**src/rtl/ram_rd_pkg.sv**
```systemverilog
// Shared types and default sizes for the RAM burst reader.
package ram_rd_pkg;

  localparam int RD_AW         = 10;
  localparam int RD_DW         = 32;
  localparam int RD_LEN_W      = 11;
  localparam int RD_FIFO_DEPTH = 4;

  typedef enum logic [1:0] {
    IDLE  = 2'd0,
    ISSUE = 2'd1,
    DRAIN = 2'd2
  } rd_state_t;

  typedef struct packed {
    logic             last;
    logic [RD_DW-1:0] data;
  } rd_beat_t;

endpackage

```
**src/rtl/ram_rd_fifo.sv**
```systemverilog
// Return buffer for the burst reader: a small synchronous FIFO whose element type
// is a parameter, so the top can store its own {last, data} beat at any data width.
// A push into a full FIFO is accepted only when a pop happens in the same cycle.
module ram_rd_fifo
  import ram_rd_pkg::*;
#(
  parameter type T          = rd_beat_t,
  parameter int  DEPTH      = RD_FIFO_DEPTH,
  localparam int PW         = $clog2(DEPTH),
  localparam int CW         = PW + 1
) (
  input  logic          clk,
  input  logic          rst,
  input  logic          push,
  input  T              wdata,
  input  logic          pop,
  output T              rdata,
  output logic          full,
  output logic          empty,
  output logic [CW-1:0] count
);

  T              mem_q [DEPTH];
  logic [PW-1:0] wr_q;
  logic [PW-1:0] rd_q;
  logic [CW-1:0] cnt_q;
  logic          wr_en;
  logic          rd_en;

  assign empty = (cnt_q == '0);
  assign full  = (cnt_q == CW'(DEPTH));
  assign count = cnt_q;
  assign rd_en = pop && !empty;
  assign wr_en = push && (!full || rd_en);
  assign rdata = mem_q[rd_q];

  // Storage array: holds data only, validity is tracked by the pointers.
  always_ff @(posedge clk) begin
    if (wr_en) begin
      mem_q[wr_q] <= wdata;
    end
  end

  // Pointers and occupancy; reset empties the buffer.
  always_ff @(posedge clk or negedge rst) begin
    if (!rst) begin
      wr_q  <= '0;
      rd_q  <= '0;
      cnt_q <= '0;
    end else begin
      if (wr_en) wr_q <= wr_q + 1'b1;
      if (rd_en) rd_q <= rd_q + 1'b1;
      case ({wr_en, rd_en})
        2'b10:   cnt_q <= cnt_q + 1'b1;
        2'b01:   cnt_q <= cnt_q - 1'b1;
        default: cnt_q <= cnt_q;
      endcase
    end
  end

endmodule

```
**src/rtl/ram_burst_reader.sv**
```systemverilog
// Read-side burst master for a dual-port RAM (port B).
// Takes an (address, length) command, issues one read per cycle while credit allows,
// buffers the returns and streams them out with a last flag on the final word.
// In-flight reads plus buffered words never exceed FIFO_DEPTH, so backpressure is lossless.
// Build option READER_WRAP_EN: when defined, bursts wrap around the top of the address
// space; when undefined, a burst that would run past the top is rejected with cmd_err.
module ram_burst_reader
  import ram_rd_pkg::*;
#(
  parameter int AW         = RD_AW,
  parameter int DW         = RD_DW,
  parameter int LEN_W      = RD_LEN_W,
  parameter int FIFO_DEPTH = RD_FIFO_DEPTH
) (
  input  logic             clk,
  input  logic             rst,
  input  logic             cmd_valid,
  output logic             cmd_ready,
  input  logic [AW-1:0]    cmd_addr,
  input  logic [LEN_W-1:0] cmd_len,
  output logic             cmd_err,
  output logic             renb,
  output logic [AW-1:0]    addrb,
  input  logic [DW-1:0]    doutb,
  input  logic             dvalb,
  output logic             m_valid,
  input  logic             m_ready,
  output logic [DW-1:0]    m_data,
  output logic             m_last,
  output logic             busy
);

  localparam int CW = $clog2(FIFO_DEPTH) + 1;
  localparam int SW = ((AW > LEN_W) ? AW : LEN_W) + 1;

  typedef struct packed {
    logic          last;
    logic [DW-1:0] data;
  } beat_t;

  rd_state_t        state_q, state_d;
  logic [AW-1:0]    addr_q, addr_d;
  logic [LEN_W-1:0] rem_q, rem_d;     // reads still to issue
  logic [LEN_W-1:0] ret_q, ret_d;     // returns still to arrive, tags last
  logic [LEN_W-1:0] pop_q, pop_d;     // words still to hand downstream
  logic [CW-1:0]    out_q, out_d;     // reads issued but not yet returned
  logic             err_q, err_d;

  logic [CW-1:0]    fifo_count;
  logic             fifo_full;
  logic             fifo_empty;
  logic [CW:0]      inflight;
  logic             credit_ok;
  logic             cmd_fire;
  logic             issue;
  logic             ret_ok;
  logic             push;
  logic             pop;
  beat_t            push_beat;
  beat_t            pop_beat;

  // A command is legal when non-empty and, without wrap, it stays inside the RAM.
  function automatic logic cmd_is_legal(input logic [AW-1:0] a, input logic [LEN_W-1:0] l);
    logic ok;
    ok = (l != '0);
`ifdef READER_WRAP_EN
    ok = ok && (SW'(l) <= (SW'(1) << AW));
    if (a == '1) ok = ok;
`else
    ok = ok && ((SW'(a) + SW'(l)) <= (SW'(1) << AW));
`endif
    return ok;
  endfunction

  assign cmd_ready = (state_q == IDLE);
  assign cmd_fire  = cmd_valid && cmd_ready;
  assign busy      = (state_q != IDLE);

  // Credit: a read may go out only if it still has a guaranteed FIFO slot.
  assign inflight  = {1'b0, out_q} + {1'b0, fifo_count};
  assign credit_ok = (inflight < (CW+1)'(FIFO_DEPTH));
  assign issue     = (state_q == ISSUE) && credit_ok;
  assign renb      = issue;
  assign addrb     = addr_q;

  // A return with nothing outstanding is a leftover from before reset and is dropped.
  assign ret_ok    = dvalb && (out_q != '0);
  assign push      = ret_ok && (!fifo_full || pop);
  assign push_beat = {(ret_q == LEN_W'(1)), doutb};

  assign m_valid   = !fifo_empty;
  assign pop       = m_valid && m_ready;
  assign m_data    = m_valid ? pop_beat.data : '0;
  assign m_last    = m_valid && pop_beat.last;
  assign cmd_err   = err_q;

  ram_rd_fifo #(
    .T     (beat_t),
    .DEPTH (FIFO_DEPTH)
  ) u_fifo (
    .clk   (clk),
    .rst   (rst),
    .push  (push),
    .wdata (push_beat),
    .pop   (pop),
    .rdata (pop_beat),
    .full  (fifo_full),
    .empty (fifo_empty),
    .count (fifo_count)
  );

  // Outstanding-read counter: an issue and a return in the same cycle cancel.
  always_comb begin
    out_d = out_q;
    case ({issue, ret_ok})
      2'b10:   out_d = out_q + 1'b1;
      2'b01:   out_d = out_q - 1'b1;
      default: out_d = out_q;
    endcase
  end

  // Burst FSM with address and length bookkeeping.
  always_comb begin
    state_d = state_q;
    addr_d  = addr_q;
    rem_d   = rem_q;
    ret_d   = ret_q;
    pop_d   = pop_q;
    err_d   = 1'b0;
    if (ret_ok) ret_d = ret_q - 1'b1;
    if (pop)    pop_d = pop_q - 1'b1;
    case (state_q)
      IDLE: begin
        if (cmd_fire) begin
          if (cmd_is_legal(cmd_addr, cmd_len)) begin
            addr_d  = cmd_addr;
            rem_d   = cmd_len;
            ret_d   = cmd_len;
            pop_d   = cmd_len;
            state_d = ISSUE;
          end else begin
            err_d = 1'b1;
          end
        end
      end
      ISSUE: begin
        if (issue) begin
          addr_d = addr_q + 1'b1;
          rem_d  = rem_q - 1'b1;
          if (rem_q == LEN_W'(1)) state_d = DRAIN;
        end
      end
      DRAIN: begin
        if (pop && (pop_q == LEN_W'(1))) state_d = IDLE;
      end
      default: state_d = IDLE;
    endcase
  end

  // State and counter registers; reset aborts any burst in progress.
  always_ff @(posedge clk or negedge rst) begin
    if (!rst) begin
      state_q <= IDLE;
      addr_q  <= '0;
      rem_q   <= '0;
      ret_q   <= '0;
      pop_q   <= '0;
      out_q   <= '0;
      err_q   <= 1'b0;
    end else begin
      state_q <= state_d;
      addr_q  <= addr_d;
      rem_q   <= rem_d;
      ret_q   <= ret_d;
      pop_q   <= pop_d;
      out_q   <= out_d;
      err_q   <= err_d;
    end
  end

endmodule

```
**config.mk**
```make
export PLATFORM = asap7
export DESIGN_NAME = ram_burst_reader
export DESIGN_NICKNAME = d
export VERILOG_FILES = /design/src/rtl/ram_rd_pkg.sv /design/src/rtl/ram_rd_fifo.sv /design/src/rtl/ram_burst_reader.sv
export SDC_FILE = /design/constraint.sdc
export NUM_CORES = 1
export LEC_CHECK = 0
export BUFFER_PORTS_ARGS = -buffer_cell BUFx2_ASAP7_75t_R
export CAP_MARGIN = 20
export CELL_PAD_IN_SITES_DETAIL_PLACEMENT = 0
export CELL_PAD_IN_SITES_GLOBAL_PLACEMENT = 2
export CORE_MARGIN = 1.5
export CORE_UTILIZATION = 43
export CORNER = BC
export CTS_CLUSTER_SIZE = 28
export DETAILED_ROUTE_END_ITERATION = 8
export PLACE_DENSITY_LB_ADDON = 0.1
export SYNTH_ARGS = -nofsm -noshare
export SYNTH_HDL_FRONTEND = slang
export SYNTH_SLANG_ARGS = --single-unit
```
**constraint.sdc**
```tcl
# times in ps, capacitances in fF
create_clock -name clk -period 520 [get_ports clk]
set_clock_uncertainty 20 [all_clocks]
set_input_delay 26 -clock clk [delete_from_list [all_inputs] [get_ports clk]]
set_output_delay 26 -clock clk [all_outputs]
set_load 2 [all_outputs]
```
**asap7_excerpts/config.mk**
```make
# Some lines of asap7/config.mk
# A value set with ?= is a default, which the design's own settings replace.
export DONT_USE_CELLS          = *x1p*_ASAP7* *xp*_ASAP7*
export DONT_USE_CELLS          += SDF* ICG*
export MIN_ROUTING_LAYER       ?= M2
export MIN_CLK_ROUTING_LAYER   ?= M4
export MAX_ROUTING_LAYER       ?= M7
```
**asap7_excerpts/tech.lef**
```lef
# Some lines of asap7/lef/asap7_tech_1x_201209.lef
LAYER M2
  TYPE ROUTING ;
  DIRECTION HORIZONTAL ;
  WIDTH 0.018 ;
  PITCH 0.045 0.036 ;
END M2
LAYER M3
  TYPE ROUTING ;
  DIRECTION VERTICAL ;
  PITCH 0.036 ;
  WIDTH 0.018 ;
END M3
LAYER M4
  TYPE ROUTING ;
  DIRECTION HORIZONTAL ;
  PITCH 0.048 ;
  WIDTH 0.024 ;
END M4
LAYER M5
  TYPE ROUTING ;
  DIRECTION VERTICAL ;
  PITCH 0.048 ;
  WIDTH 0.024 ;
END M5
LAYER M6
  TYPE ROUTING ;
  DIRECTION HORIZONTAL ;
  PITCH 0.064 ;
  WIDTH 0.032 ;
END M6
LAYER M7
  TYPE ROUTING ;
  DIRECTION VERTICAL ;
  PITCH 0.064 ;
  WIDTH 0.032 ;
  TYPE ROUTING ;
  DIRECTION VERTICAL ;
END M7
# Some lines of asap7/lef/asap7sc7p5t_28_R_1x_220121a.lef
SITE asap7sc7p5t
  CLASS CORE ;
  SIZE 0.054 BY 0.270 ;
END asap7sc7p5t
```
**asap7_excerpts/setRC.tcl**
```tcl
# Some lines of asap7/setRC.tcl
# Resistance in kohm and capacitance in fF, per um of wire. Final timing uses extracted values instead.
set_layer_rc -layer M2 -resistance 4.62311E-02 -capacitance 1.84542E-01
set_layer_rc -layer M3 -resistance 3.63251E-02 -capacitance 1.53955E-01
set_layer_rc -layer M4 -resistance 2.03083E-02 -capacitance 1.89434E-01
set_layer_rc -layer M5 -resistance 1.93005E-02 -capacitance 1.71593E-01
set_layer_rc -layer M6 -resistance 1.18619E-02 -capacitance 1.76146E-01
set_layer_rc -layer M7 -resistance 1.25311E-02 -capacitance 1.47030E-01
set_wire_rc -signal -resistance 3.23151E-02 -capacitance 1.73323E-01
set_wire_rc -clock -resistance 5.13971E-02 -capacitance 1.44549E-01
```
**asap7_excerpts/cells.lib**
```liberty
/* Parts of the Liberty data used for synthesis and timing (excerpt, values as in the source).
   Cells: for some kinds of gate, the type with the most instances after synthesis (run 1). It also
   covers part of the worst setup path after synthesis (run 1). Delay tables are given for some arcs
   of that path. Of an arc's conditions, only those that set its delay on the path are kept. Further
   tables are examples, with their first few index points only. Units and nominal conditions, the
   same in each file, are given once. Other cells, attributes and tables are omitted. */
/* asap7/lib/NLDM/asap7sc7p5t_AO_RVT_FF_nldm_211120.lib.gz */
library (asap7sc7p5t_AO_RVT_FF_nldm_211120) {
  delay_model : table_lookup;
  capacitive_load_unit (1,ff);
  leakage_power_unit : "1pW";
  time_unit : "1ps";
  voltage_unit : "1V";
  nom_temperature : 0;
  nom_voltage : 0.77;
  operating_conditions (PVT_0P77V_0C) {
    process : 1;
    temperature : 0;
    voltage : 0.77;
  }
  cell (AO21x1_ASAP7_75t_R) {
    area : 0.08748;
    leakage_power () {
      value : 82.0151;
    }
    pin (Y) {
      direction : output;
      function : "(A1 * A2) + (B)";
      max_capacitance : 46.08;
    }
    pin (A1) {
      direction : input;
      capacitance : 0.620008;
      rise_capacitance : 0.620008;
      fall_capacitance : 0.611597;
    }
    pin (A2) {
      direction : input;
      capacitance : 0.634173;
      rise_capacitance : 0.634173;
      fall_capacitance : 0.634001;
    }
    pin (B) {
      direction : input;
      capacitance : 0.634463;
      rise_capacitance : 0.626818;
      fall_capacitance : 0.634463;
    }
  }
}
/* asap7/lib/NLDM/asap7sc7p5t_INVBUF_RVT_FF_nldm_220122.lib.gz */
library (asap7sc7p5t_INVBUF_RVT_FF_nldm_211120) {
  lu_table_template (delay_template_7x7_x1) {
    variable_1 : input_net_transition;
    variable_2 : total_output_net_capacitance;
  }
  cell (BUFx6f_ASAP7_75t_R) {
    area : 0.1458;
    pin (Y) {
      direction : output;
      function : "A";
      max_capacitance : 184.32;
      timing () {
        related_pin : "A";
        timing_sense : positive_unate;
        timing_type : combinational;
        cell_fall (delay_template_7x7_x1) {
          index_1 ("5, 10, 20, 40, 80, 160, 320");
          index_2 ("2.88, 5.76, 11.52, 23.04, 46.08, 92.16, 184.32");
          values ( \
            "11.6621, 13.293, 16.0337, 20.8956, 30.1405, 48.369, 84.7359", \
            "13.3651, 14.9841, 17.745, 22.5971, 31.841, 50.0699, 86.4332", \
            "16.4406, 18.0847, 20.795, 25.6444, 34.9128, 53.1437, 89.5148", \
            "20.8547, 22.59, 25.426, 30.38, 39.6808, 57.9089, 94.2168", \
            "27.0463, 28.9333, 31.9833, 37.1106, 46.4456, 64.7215, 101.006", \
            "35.7222, 37.8226, 41.1084, 46.4533, 55.8543, 74.0139, 110.301", \
            "48.2373, 50.5824, 54.2681, 60.1279, 69.7688, 87.9994, 124.265" \
          );
        }
      }
    }
    pin (A) {
      direction : input;
      capacitance : 1.33316;
      rise_capacitance : 1.33316;
      fall_capacitance : 1.32962;
    }
  }
}
/* asap7/lib/NLDM/asap7sc7p5t_OA_RVT_FF_nldm_211120.lib.gz */
library (asap7sc7p5t_OA_RVT_FF_nldm_211120) {
  lu_table_template (delay_template_7x7_x1) {
    variable_1 : input_net_transition;
    variable_2 : total_output_net_capacitance;
  }
  cell (OA22x2_ASAP7_75t_R) {
    area : 0.1458;
    pin (Y) {
      direction : output;
      function : "(A1 * B1) + (A1 * B2) + (A2 * B1) + (A2 * B2)";
      max_capacitance : 92.16;
      timing () {
        related_pin : "B1";
        timing_sense : positive_unate;
        timing_type : combinational;
        when : "(A1 * !A2 * !B2)";
        cell_rise (delay_template_7x7_x1) {
          index_1 ("5, 10, 20, 40, 80, 160, 320");
          index_2 ("1.44, 2.88, 5.76, 11.52, 23.04, 46.08, 92.16");
          values ( \
            "16.8608, 19.4098, 23.8008, 31.7477, 47.0563, 77.4054, 137.966", \
            "17.8633, 20.4267, 24.8035, 32.7521, 48.0689, 78.4126, 138.974", \
            "19.8307, 22.3707, 26.731, 34.6811, 49.9886, 80.3362, 140.895", \
            "22.8545, 25.4623, 29.9362, 37.8866, 53.2325, 83.5702, 144.135", \
            "27.2043, 29.8854, 34.3853, 42.4588, 57.8235, 88.1941, 148.771", \
            "32.6927, 35.5331, 40.1448, 48.3596, 63.6548, 94.0844, 154.712", \
            "39.1794, 42.4261, 47.3934, 55.7042, 71.2705, 101.596, 162.205" \
          );
        }
      }
    }
    pin (A1) {
      direction : input;
      capacitance : 0.610814;
      rise_capacitance : 0.603169;
      fall_capacitance : 0.610814;
    }
    pin (A2) {
      direction : input;
      capacitance : 0.649591;
      rise_capacitance : 0.649288;
      fall_capacitance : 0.649591;
    }
    pin (B1) {
      direction : input;
      capacitance : 0.563203;
      rise_capacitance : 0.563203;
      fall_capacitance : 0.562858;
    }
    pin (B2) {
      direction : input;
      capacitance : 0.618206;
      rise_capacitance : 0.618206;
      fall_capacitance : 0.611621;
    }
  }
}
/* asap7/lib/NLDM/asap7sc7p5t_SIMPLE_RVT_FF_nldm_211120.lib.gz */
library (asap7sc7p5t_SIMPLE_RVT_FF_nldm_250407) {
  lu_table_template (delay_template_7x7) {
    variable_1 : input_net_transition;
    variable_2 : total_output_net_capacitance;
  }
  cell (AND3x1_ASAP7_75t_R) {
    area : 0.08748;
    pin (Y) {
      direction : output;
      function : "(A * B * C)";
      max_capacitance : 46.08;
      timing () {
        related_pin : "B";
        timing_sense : positive_unate;
        timing_type : combinational;
        cell_fall (delay_template_7x7) {
          index_1 ("5, 10, 20, 40, 80, 160, 320");
          index_2 ("0.72, 1.44, 2.88, 5.76, 11.52, 23.04, 46.08");
          values ( \
            "10.8454, 12.7687, 16.2732, 23.0114, 36.3537, 62.9726, 116.187", \
            "12.4947, 14.4225, 17.9346, 24.6822, 38.0235, 64.6579, 117.846", \
            "15.1641, 17.1399, 20.6945, 27.4595, 40.8074, 67.4398, 120.656", \
            "18.8253, 20.8739, 24.4796, 31.3095, 44.6898, 71.3303, 124.556", \
            "23.7961, 25.9827, 29.6995, 36.5348, 49.9516, 76.6441, 129.84", \
            "30.5051, 32.9509, 36.8865, 43.797, 57.201, 83.882, 137.18", \
            "39.6131, 42.4419, 46.8065, 54.0405, 67.4472, 94.164, 147.423" \
          );
        }
      }
    }
    pin (A) {
      direction : input;
      capacitance : 0.653322;
      rise_capacitance : 0.652422;
      fall_capacitance : 0.653322;
    }
    pin (B) {
      direction : input;
      capacitance : 0.612447;
      rise_capacitance : 0.612447;
      fall_capacitance : 0.601276;
    }
    pin (C) {
      direction : input;
      capacitance : 0.645417;
      rise_capacitance : 0.645417;
      fall_capacitance : 0.633478;
    }
  }
  cell (NOR2x1_ASAP7_75t_R) {
    area : 0.08748;
    cell_leakage_power : 45.8729;
    leakage_power () {
      value : 45.8729;
    }
    pin (Y) {
      direction : output;
      function : "(!A * !B)";
      max_capacitance : 46.08;
    }
    pin (A) {
      direction : input;
      capacitance : 1.08944;
      rise_capacitance : 1.05275;
      fall_capacitance : 1.08944;
    }
    pin (B) {
      direction : input;
      capacitance : 1.10419;
      rise_capacitance : 1.10419;
      fall_capacitance : 1.10223;
    }
  }
}
/* asap7/lib/NLDM/asap7sc7p5t_SEQ_RVT_FF_nldm_220123.lib */
library (asap7sc7p5t_SEQ_RVT_FF_nldm_220123) {
  power_lut_template (passive_power_template_7x1) {
    variable_1 : input_transition_time;
  }
  cell (DFFHQNx1_ASAP7_75t_R) {
    area : 0.2916;
    leakage_power () {
      value : 150.698;
    }
    pin (QN) {
      direction : output;
      function : "IQN";
      max_capacitance : 46.08;
    }
    pin (CLK) {
      direction : input;
      capacitance : 0.52201;
      rise_capacitance : 0.517449;
      fall_capacitance : 0.52201;
      internal_power () {
        when : "(!D * !QN)";
        fall_power (passive_power_template_7x1) {
          index_1 ("5, 10");
          values ( \
            "0.729938, 0.724046" \
          );
        }
      }
    }
    pin (D) {
      direction : input;
      capacitance : 0.62135;
      rise_capacitance : 0.62135;
      fall_capacitance : 0.619256;
    }
    ff (IQN,IQNN) {
      clocked_on : "CLK";
      next_state : "!D";
    }
  }
}
```
# After elaboration in Yosys (flattened, before gate mapping)
# Memories as Yosys holds them, arrays and structs flattened.
# Cells that the tools add are included.
# op_classes
addsub	12
n_lt_le_gt_ge	2
n_eq_ne	15
mux	30
reduce_logical	24
# ops
operator	count
2-to-1 mux 11 bit	11
== test 11 x 1 -> 1 bit, second input constant	3
subtractor 11 x 1 -> 11 bit, second input constant	3
2-to-1 mux 32 bit	1
2-to-1 mux 10 bit	3
case mux 11 bit (2 select lines)	1
case mux 10 bit (2 select lines)	1
adder 10 x 11 -> 12 bit	1
less-or-equal comparator 12 x 11 -> 1 bit, second input constant	1
case mux 3 bit (2 select lines)	2
nonzero test 11 bit	1
adder 10 x 1 -> 10 bit, second input constant	1
logical AND 1 bit	10
2-to-1 mux 2 bit	5
nonzero test 2 bit	4
adder 3 x 1 -> 3 bit, second input constant	2
== test 2 x 1 -> 1 bit, second input constant	3
== test 2 bit, second input constant	3
!= test 2 x 1 -> 1 bit, second input constant	3
case mux 2 bit (3 select lines)	1
subtractor 3 x 1 -> 3 bit, second input constant	2
2-to-1 mux 1 bit	5
AND reduction 5 bit	1
adder 2 x 1 -> 2 bit, second input constant	2
other kinds (10)	13
# totals
reg_bits	56
mem_bits_rw	132
inputBits	58
out_inout_bits	48
wordCells	94
memories	1
# mem_list
name	words	width	read_ports	rd_clocked_by_memory_dff	wr	line_no	rtl
u_fifo.mem_q	4	33	1	0	1	ram_rd_fifo.sv:23	T mem_q [DEPTH];

# Logic depth before layout (Yosys ltp)
# Gate-level depths: netlist (run 1).
# depth
ltp_word	8
depth_mapped	10
ltp_nobuf	8

# Cells and area by module
# From an unflattened synthesis (run 1), not the netlist that was laid out.
# hier_totals
hier_cells	1223
area_unflattened_um2	157.828
# by_module_without_submodules
module	instances	cells_per_inst	area_per_inst_um2	seq_area_each_um2
ram_rd_fifo	1	732	92.948	41.145
ram_burst_reader	1	491	64.881	18.575

# Worst setup path before layout (run 1)
# Ideal clock, no wire load.
# synth_timing
path_kind	in2reg
start	in cmd_len[5]
end	reg rem_q[6]
setup_time_ps	14.7
arrival_time_ps	248.3
setup_slack_ps	237.0
stages	10
n_path_buf	2
cell_sequence	BUFx6f XOR2x1 AND3x1 OA211x2 AO21x1 OR5x1 AOI211x1 BUFx3 OA22x2 OA22x2
# synth_between
elab_chain_cells	5
# synth_rtl
item	line_no	rtl
start: declaration	ram_burst_reader.sv:20	input logic [LEN_W-1:0] cmd_len,
adder 10 x 11 -> 12 bit	ram_burst_reader.sv:70	ok = ok && ((SW'(a) + SW'(l)) <= (SW'(1) << AW));
less-or-equal comparator 12 x 11 -> 1 bit	ram_burst_reader.sv:70	
logical AND 1 bit (*)	ram_burst_reader.sv:70	
!= test 2 x 1 -> 1 bit (no line) (*)	--	
AND reduction 4 bit (no line) (*)	--	
end signal: assignment	ram_burst_reader.sv:173	rem_q <= rem_d;
end: declaration	ram_burst_reader.sv:43	logic [LEN_W-1:0] rem_q, rem_d;
# Every way passes the cells marked *; elsewhere a longest branch is shown, timed or not.
# A chain may end at the register's enable or synchronous reset.

# Worst setup path in the final report (run 1)
# layout_timing
start	reg u_fifo.rd_q[0]
end	out m_data[26]
# layout_between
elab_chain_cells	2
# layout_rtl
item	line_no	rtl
start: declaration	ram_rd_fifo.sv:25	logic [PW-1:0] rd_q;
start signal: assignment	ram_rd_fifo.sv:52	if (rd_en) rd_q <= rd_q + 1'b1;
memory read (4 x 33 bit)	--	
2-to-1 mux 32 bit	ram_burst_reader.sv:93	assign m_data = m_valid ? pop_beat.data : '0;
end: declaration	ram_burst_reader.sv:28	output logic [DW-1:0] m_data,
# Every way passes these cells.

# The excerpt's cells in the synthesized netlist (run 1)
# synth_cell_usage
cell	count	area_um2
AO21x1	165	14.434
NOR2x1	135	11.810
DFFHQNx1	132	38.491
AND3x1	36	3.149
OA22x2	14	2.041
BUFx6f	3	0.437
other types (37)	660	78.586
all cells	1145	148.949

# Cell delays on the worst setup path before layout (run 1)
# Ideal clock, no wire load.
# synth_launch
path_kind	in2reg
port_arrival_ps	26.0
# synth_arcs
cell	arc	edges	in_slew_ps	load_cap_fF	cell_delay_ps
BUFx6f	A to Y	fall to fall	0.0	7.83	12.6
XOR2x1	B to Y	fall to fall	10.0	6.00	25.3
AND3x1	B to Y	fall to fall	31.1	1.61	19.6
OA211x2	B to Y	fall to fall	10.7	2.93	30.3
AO21x1	A2 to Y	fall to fall	15.1	0.52	15.6
OR5x1	C to Y	fall to fall	6.3	2.04	35.3
AOI211x1	C to Y	fall to rise	18.4	3.99	25.0
BUFx3	A to Y	rise to rise	41.7	6.04	24.5
OA22x2	A1 to Y	rise to rise	16.0	0.56	18.4
OA22x2	B1 to Y	rise to rise	6.3	0.62	15.7
# synth_path_end
arrival_time_ps	248.3
required_time_ps	485.3
setup_slack_ps	237.0

==> results of run 1 <==
## per-stage QoR
step | util | setup WS (ps) | std cells
final | 0.530 | 129 | 1630
after global routing | 0.530 | 144 | 1630
after CTS | 0.528 | 181 | 1627
after detailed placement | 0.461 | 163 | 1365
after global placement | 0.461 | 167 | 1365
after floorplan | - | 237 | 1200
## cell families (layout without fill, tap and decap cells)
family / count (synthesis) / in the layout
adders and majority gates: 5 / 5
buffers and inverters: 192 / 486
DFF: 188 / 188
and+or+nand+nor: 338 / 338
AOI/OAI and AO/OA: 376 / 376
xor gates and xnor gates: 45 / 45
other: 1 / 56
## per-layer routing
layer	global-route usage	wire [um]	vias up
M1	-	-	4482
M2	0.194	1350	6092
M3	0.181	1640	463
M4	0.0198	206	81
M5	0.0207	84	0
M6	0	0	0
M7	0	0	-
## layout by cell type (no fill, tap or decap), types with 5 or more instances in the layout
| cell type | instances |
|---|---|
| OR4x1 | 6 |
| AO221x1 | 7 |
| MAJx2 | 5 |
| BUFx2 | 339 |
| AO21x1 | 165 |
| AND3x1 | 34 |
| OR3x1 | 22 |
| OAI22x1 | 16 |
| OA211x2 | 69 |
| DFFASRHQNx1 | 56 |
| AOI21x1 | 7 |
| OA21x2 | 78 |
| NAND2x1 | 91 |
| BUFx10 | 16 |
| INVx1 | 107 |
| XOR2x2 | 7 |
| AOI22x1 | 6 |
| OA22x2 | 14 |
| TIEHIx1 | 56 |
| NOR2x1 | 135 |
| DFFHQNx1 | 132 |
| AND4x1 | 7 |
| XNOR2x2 | 35 |
| OR2x2 | 8 |
| BUFx3 | 6 |
| AND2x2 | 24 |
## path summary, 6_finish.rpt
check                                    start                  to  cells past startpoint
worst max register to register        out_q[0]  u_fifo.mem_q[2][5]                      8
max in group asynchronous                  rst     u_fifo.count[2]                      6
min in group asynchronous                  rst            out_q[1]                      6
worst max-delay path            u_fifo.rd_q[0]          m_data[26]                      6
worst min-delay path               cmd_len[10]           rem_q[10]                      5
worst min register to register        rem_q[7]            rem_q[7]                      1
## critical path, delay by kind of cell (launching register included)
family / cells / cell delay [ps]
buffers and inverters: 3 / 78
and+or+nand+nor: 1 / 32
AOI/OAI and AO/OA: 2 / 40
DFF: 1 / 52
## power groups by stage
stage	logic (mW)	clock network (mW)	registers, mW
floorplan	1.18	0	1.13
global placement	1.39	0	1.14
detailed placement	1.39	0	1.14
CTS	1.49	0.510	1.13
global route	1.56	0.527	1.14
finish	1.49	0.502	1.13
## flip-flops by register name, summed over array words and instances, names as in the netlist
name          flops
u_fifo.rd_q       2
cmd_err           1
u_fifo.count      3
u_fifo.wr_q       2
pop_q            11
u_fifo.mem_q    132
ret_q            11
rem_q            11
out_q             3
state_q           2
addrb            10
## timing repair
item,CTS,global route
endpoints found under the hold margin,238,1
hold buffers,230,1
setup endpoints to repair,0,0
setup buffers,0,0
gates resized for setup,0,0
## final cells by class
cell class | instances | area share
Multi-Input combinational cell | 764 | 0.432
Sequential cell | 188 | 0.331
Timing Repair Buffer | 346 | 0.144
Clock buffer | 26 | 0.0297
Inverter | 108 | 0.0262
Tap cell | 136 | 0.0220
Tie cell | 56 | 0.0136
Clock inverter | 6 | 0.00266
==> metrics, run 1 <==
status finished, final reports clean; via count roughly 11000; r2r setup slk 181 ps; leading area contributor after synthesis DFFHQNx1; adder-cell share of the synthesized area 0.00440; Yosys Warn Count 1; TNS Setup 0 ps; RSZ-0062 raised after global routing no; Psw slightly above 1 mW; simple-gate portion of the synthesized area 0.203; Worst path slowest cell DFFASRHQNx1; area of the multi-input gates 78.0 um^2; CTS root buf BUFx4; minimum clock period 391 ps; post-synth cell types between 40 and 50; Worst setup SP type flip-flop; Tot GR Track Use 0.0858; CTS H-tree lvls 4; DRT antenna net count 0; drt wl/cell 2.01 um; ant diodes 0; Layout area overhead 21.3%; complex-gate fraction of the synthesized area 0.267; Rel. slew slack 0.455; Die W 21.6 um; switching part of the total power 0.330; number of max-cap violations 0; Yosys top cell area share 0.258; hold slack 4.65 ps; Async SR Flop Fraction 0.298; IO Port Bufs 105; Seq/Total Area, Yosys 0.401; vias per cell roughly 6.8; FF+latch area 59.7 um^2; clock slew at reported path FFs between 10 and 15 ps; Comb power frac 0.477; Slew Limit Fails 0; detailed placement HPWL 2010 um; Pwr Total 3.11 mW; required time of the critical path about 470 ps; Critical Setup Path Class reg2out; global-route wire length before repair 5140 um; drt initial violations 245; VDD IR max ~0.0043 V; clock share of power 0.161; Placement Cell Area 157 um^2; Post-Syn Area per Cell 0.130 um^2; data arrival time of the worst path ~340 ps; core area about 340 um^2; Clock Latency Late Sink about 65 ps; Mapped Cells approximately 1100; DRC 0; Post-Syn Area between 100 and 150 um^2; Seq cells post-synth 188; Initial DRT Pass Iterations 4; CTS tree done; die area between 400 and 500 um^2; number of global-route vias before repair just over 10000; P per Cell Area about 17000 mW/mm^2; Post-Layout Inst Area 181 um^2; fin nets 1539; largest family of logic cells by synthesized area compound AO/OA/AOI/OAI gates; Top FF cell, synth DFFHQNx1; largest net degree at the start of global routing around 130; CP Max Fanout 86; top-count cell post-synth AO21x1; Area contributors post-synth DFFHQNx1, DFFASRHQNx1, AO21x1, NOR2x1, OA211x2; Initial Util 0.437; worst-margin pin slew 174 ps; CTS Buf Count 17; CP peak stage delay 52 ps; die height 21.6 um; worst min-delay path class in2reg; fill count 1859; Fin. Hold Viols 0; GR Overflow Total 0; Final Setup Violations 0; CP cell instances BUFx6f > BUFx16f > NAND2x1 > OA211x2 > OA21x2 > BUFx2; total internal power 2.08 mW; fin crit share 0.752; XOR/XNOR share of the synthesized area 0.0487; Rows 68; Crit. End Element primary output; clk buf depth 2; # IOs 106; leakage power 108 nW; FMAX 2560 MHz; Clock Sinks 188; WL final 3280 um; Flop pwr share 0.362; GPL Wtd Cong 0.533; Post-synth top cells AO21x1, NOR2x1, DFFHQNx1; layout cell share with drive strength beyond 1 0.421
(Power assumes the default switching activity.)
==> run 2: changes to the inputs <==
CORE_UTILIZATION = 40   (was 43)
clock period = 390 ps   (was 520 ps; I/O delays follow)
==> run 2 against run 1 <==
Net effect: clock power rose by 21%; register-to-register slack got worse by 95 ps; critical path type unchanged; global-route usage fell by 0.42 points; sequential share of layout area fell by 0.61 points; critical endpoint is now m_data[16]; setup slack got worse by 51 ps; largest cell class unchanged; non-clock buffer count rose by 53; via count rose by 0.18%.
==> metrics, run 2 (synthesis results as in run 1) <==
clock share of power 0.149 (was 0.161); GPL Wtd Cong 0.539 (was 0.533); CTS root buf BUFx4 (unchanged); max reg flops 132 (unchanged); number of max-cap violations 0 (unchanged); P per Cell Area 22200 mW/mm^2 (was 17200 mW/mm^2); DRT antenna net count 0 (unchanged); Fin. Hold Viols 0 (unchanged); largest net degree at the start of global routing 72 (was 133); vias per cell 6.59 (was 6.82); worst setup margin 78.1 ps (was 129 ps); required time of the critical path 351 ps (was 474 ps); M3 WL 1730 um (was 1640 um); die area 497 um^2 (was 467 um^2); drt initial violations 163 (was 245); Initial DRT Pass Iterations 4 (unchanged); CP Max Fanout 71 (was 86); CTS resizes 0 (unchanged); switching part of the total power 0.337 (was 0.330); Rows 71 (was 68); global-route wire length before repair 5340 um (was 5140 um); Critical Setup Path Class reg2out (unchanged); TNS Setup 0 ps (unchanged); core area 370 um^2 (was 341 um^2); fin crit share 0.800; total internal power 2.71 mW (was 2.08 mW); drt wl/cell 1.97 um (was 2.01 um); die height 22.3 um (was 21.6 um); GR Overflow Total 0 (unchanged); Psw 1.38 mW (was 1.03 mW); VDD IR max 0.00579 V (was 0.00432 V); IO Port Bufs 105 (unchanged); R2R cell count 8 (unchanged); Tot GR Track Use 0.0816 (was 0.0858); WL final 3330 um (was 3280 um); Crit. End Element primary output (unchanged); M4 Routed Length 155 um (was 206 um); Worst path slowest cell DFFASRHQNx1 (unchanged); CP peak stage delay 62 ps (was 52 ps); most frequent cells in the layout BUFx2, AO21x1, NOR2x1 (unchanged); layout cell share with drive strength beyond 1 0.441 (was 0.421); worst-margin pin slew 203 ps (was 174 ps); post-CTS setup buffers 0 (unchanged); Flop pwr share 0.367 (was 0.362); Slew Limit Fails 0 (unchanged); Post-CTS Hold Buffers 273 (was 230); minimum clock period 312 ps; Final Setup Violations 0 (unchanged); status finished, final reports clean (unchanged); # IOs 106 (unchanged); CP cell instances BUFx6f > NAND2x1 > OA211x2 > OA21x2 > BUFx2 (was BUFx6f > BUFx16f > NAND2x1 > OA211x2 > OA21x2 > BUFx2); fill count 2080 (was 1859); ant diodes 0 (unchanged); Reg with most FFs u_fifo.mem_q (unchanged); Comb power frac 0.484 (was 0.477); Clock Latency Late Sink 64 ps (was 65 ps); DRC 0 (unchanged); Min-Delay Path Depth 6 (was 5); worst slack, placed 68.4 ps (was 163 ps); post-layout util 0.498 (was 0.530); CTS H-tree lvls 4 (unchanged); highest routed layer M5 (unchanged); Rel. slew slack 0.365 (was 0.455); via count 11100 (about the same); Initial Util 0.403 (was 0.437); data arrival time of the worst path 272 ps (was 345 ps); Layout area overhead 23.5% (was 21.3%); CTS Buf Count 17 (unchanged); clk buf depth 2 (unchanged); clock slew at reported path FFs 15 ps (about the same); Worst setup SP type flip-flop (unchanged); number of global-route vias before repair 10700 (was 10300); FMAX 3210 MHz; Clock Sinks 188 (unchanged); detailed placement HPWL 2120 um (was 2010 um); leakage power 111 nW (was 108 nW); WL M2 1370 um (was 1350 um); Die W 22.3 um (was 21.6 um); fin nets 1592 (was 1539); commonest non-fill, non-tap cell in the layout BUFx2 (unchanged); RSZ-0062 raised after global routing no (unchanged); worst min-delay path class in2reg (unchanged); CTS tree done (unchanged)
run 2: final timing paths:
kind / start / to / slack, ps
worst max-delay path: u_fifo.rd_q[0] / m_data[16] / 78
max in group asynchronous: rst / pop_q[5] / 296
min in group asynchronous: rst / addrb[4] / 7
worst min register to register: rem_q[7] / rem_q[7] / 20
worst max register to register: out_q[0] / u_fifo.mem_q[1][28] / 86
worst min-delay path: cmd_len[6] / rem_q[6] / 4
run 2: power by group through the flow:
| stage | logic (mW) | registers (mW) | clock network [mW] |
|---|---|---|---|
| global placement | 1.85 | 1.53 | 0 |
| CTS | 1.99 | 1.51 | 0.620 |
| floorplan | 1.58 | 1.50 | 0 |
| global route | 2.09 | 1.52 | 0.641 |
| detailed placement | 1.85 | 1.53 | 0 |
| finish | 1.98 | 1.50 | 0.609 |
run 2: through the flow:
stage | hold WS (ps) | instances | power, mW | cell area (um^2)
after global routing | 1.80 | 1689 | 4.26 | 184
final | 4.07 | 1689 | 4.09 | 184
after detailed placement | 19.1 | 1384 | 3.38 | 159
after CTS | 0.131 | 1689 | 4.12 | 184
after floorplan | -17.4 | 1200 | 3.08 | 151
after global placement | 19.0 | 1384 | 3.38 | 159
run 2: cell type report:
type	instances	area, um^2	area share
multi-input cells	764	78.0	0.424
flip-flops and latches	188	59.7	0.325
repair buffers	399	29.8	0.162
inverters	108	4.74	0.0258
clock buffers	24	4.51	0.0245
well taps	142	4.14	0.0225
tie cells	56	2.45	0.0133
clock inverters	8	0.685	0.00372
run 2: critical path, delay by kind of cell, from the launching register on:
family                 cells  cell delay [ps]
flip-flops                 1               62
buffers and inverters      2               49
AND/OR/NAND/NOR            1               26
AO/OA/AOI/OAI              2               39
run 2: per-layer routing:
layer | vias to the layer above | track usage
M1 | 4589 | -
M2 | 6141 | 0.180
M3 | 328 | 0.176
M4 | 80 | 0.0170
M5 | 0 | 0.0204
M6 | 0 | 0
M7 | - | 0
==> run 3: changes to the inputs <==
CORE_UTILIZATION = 36   (was 40)
clock period = 280 ps   (was 390 ps; I/O delays follow)
==> run 3 against run 2 <==
Net effect: global-route usage shrank 0.36 points; utilization shrank 2.6 points; sequential cell count is the same; die area grew 9.6%; critical path type is now reg2reg.
==> metrics, run 3 (synthesis results as in run 1) <==
status finished, final reports clean (unchanged); Pwr Total 5.81 mW (was 4.09 mW); R2R cell count 9 (was 8); Clock Sinks 188 (unchanged); worst-margin pin slew 100 ps (was 203 ps); number of max-cap violations 0 (unchanged); ant diodes 0 (unchanged); Initial Util 0.367 (was 0.403); M2 usage 0.169 (was 0.180); fin nets 1663 (was 1592); CTS root buf BUFx4 (unchanged); GPL Wtd Cong 0.540 (was 0.539); drt initial violations 178 (was 163); core area 406 um^2 (was 370 um^2); IO Port Bufs 105 (unchanged); drt wl/cell 1.95 um (was 1.97 um); fill count 2228 (was 2080); CTS Buf Count 17 (unchanged); number of global-route vias before repair 10900 (was 10700); M4 Routed Length 166 um (was 155 um); Reg with most FFs u_fifo.mem_q (unchanged); max reg flops 132 (unchanged); reg2reg end addrb[9] (was u_fifo.mem_q[1][28]); end of the worst hold path u_fifo.mem_q[1][18] (was rem_q[6]); Initial DRT Pass Iterations 3 (was 4); commonest non-fill, non-tap cell in the layout BUFx2 (unchanged); Most common cell on crit path OR3x1; Rows 74 (was 71); # IOs 106 (unchanged); Final Setup Violations 0 (unchanged); largest net degree at the start of global routing 41 (was 72); CTS H-tree lvls 4 (unchanged); fin crit share 0.964; Slew Limit Fails 0 (unchanged); global-route wire length before repair 5440 um (was 5340 um); FMAX 3700 MHz; CTS tree done (unchanged); layout cell share with drive strength beyond 1 0.468 (was 0.441); CP cell instances OR3x1 > OR3x1 > OR3x1 > OR2x2 > OR3x1 > OA22x2 > BUFx2 > OA22x2 > BUFx2 (was BUFx6f > NAND2x1 > OA211x2 > OA21x2 > BUFx2); RSZ-0062 raised after global routing no (unchanged); worst min-delay path class in2reg (unchanged); post-layout util 0.472 (was 0.498); WL final 3450 um (was 3330 um); Die W 23.3 um (was 22.3 um); Worst path slowest cell DFFASRHQNx1 (unchanged); die area 545 um^2 (was 497 um^2); Tot GR Track Use 0.0779 (was 0.0816); Hold Path Origin doutb[18] (was cmd_len[6]); DRC 0 (unchanged); DRT antenna net count 0 (unchanged); Min-Delay Path Depth 7 (was 6); VDD IR max 0.00877 V (was 0.00579 V); vias per cell 6.51 (was 6.59); P per Cell Area 30300 mW/mm^2 (was 22200 mW/mm^2); die height 23.3 um (was 22.3 um); CP Max Fanout 4 (was 71); r2r setup slk 10 ps (was 86 ps); Rel. slew slack 0.687 (was 0.365); CP peak stage delay 55 ps (was 62 ps); via count 11500 (was 11100); grt peak-use layer M2 (unchanged); detailed placement HPWL 2300 um (was 2120 um); minimum clock period 270 ps; Layout area overhead 28.6% (was 23.5%); WL M2 1410 um (was 1370 um); clock slew at reported path FFs 15 ps (about the same); Fin. Hold Viols 0 (unchanged); GR Util M3 0.169 (was 0.176); Worst setup SP type flip-flop (unchanged); Critical Setup Path Class reg2reg (was reg2out); data arrival time of the worst path 320 ps (was 272 ps); leakage power 117 nW (was 111 nW); clk buf depth 2 (unchanged); required time of the critical path 330 ps (was 351 ps); reg2reg start addrb[0] (was out_q[0]); Crit. End Element flip-flop (was primary output); GR Overflow Total 0 (unchanged); hold slack 3.79 ps (was 4.07 ps); M3 WL 1790 um (was 1730 um); M4 usage 0.0178 (was 0.0170); Clock Latency Late Sink 70 ps (was 64 ps); most frequent cells in the layout BUFx2, AO21x1, NOR2x1 (unchanged)
## run 3: worst max path at each step
stage | start | to | slack, ps | cells after the start
final | addrb[0] | addrb[9] | 10 | 9
after global routing | u_fifo.rd_q[0] | m_data[9] | 2 | 6
after CTS | u_fifo.count[1] | m_data[19] | 2 | 5
after detailed placement | cmd_len[3] | addrb[1] | -0.9 | 12
after global placement | cmd_len[3] | addrb[1] | 0.3 | 12
after floorplan | cmd_len[5] | rem_q[6] | 9 | 10
## run 3: per-stage QoR
step	std cells	setup WS, ps	instance area [um^2]	setup TNS [ps]
after floorplan	1200	9.02	151	0
after global placement	1432	0.333	164	0
after detailed placement	1432	-0.936	164	-4.29
after CTS	1745	2.22	190	0
after global routing	1766	2.17	192	0
final	1766	10.0	192	0
## run 3: repair_timing
action / 4_1_cts / 5_1_grt
hold buffers: 280 / 21
endpoints found under the setup margin: 33 / 34
setup buffers: 1 / 0
gates resized for setup: 5 / 7
pin swaps: 0 / 3
hold endpoints to repair: 239 / 46
## run 3: where the power goes
| group | internal, mW | leakage, nW | switching (mW) |
|---|---|---|---|
| combinational | 1.62 | 85.2 | 1.22 |
| clock | 0.503 | 5.07 | 0.389 |
| sequential | 1.74 | 27.1 | 0.335 |
## run 3: area by class of cell
cell class | count | area (um^2) | area share
Tie cell | 56 | 2.45 | 0.0128
Multi-Input combinational cell | 764 | 78.1 | 0.408
Timing Repair Buffer | 470 | 36.7 | 0.192
Sequential cell | 188 | 59.7 | 0.312
Clock inverter | 7 | 0.598 | 0.00312
Tap cell | 148 | 4.32 | 0.0225
Inverter | 108 | 4.77 | 0.0249
Clock buffer | 25 | 4.90 | 0.0256
## run 3: worst max-delay path, delay by kind of cell, from the launching register on
kind                   cells  cell delay [ps]
flip-flops                 1               55
buffers and inverters      2               26
AND/OR/NAND/NOR            5              130
AO/OA/AOI/OAI              2               36
## run 3: per-layer routing
metal  part of all wire  up-vias
M7                    0        -
M6                    0        0
M2                 0.41     6362
M1                    -     4730
M4                0.048       72
M5                0.026        0
M3                 0.52      332
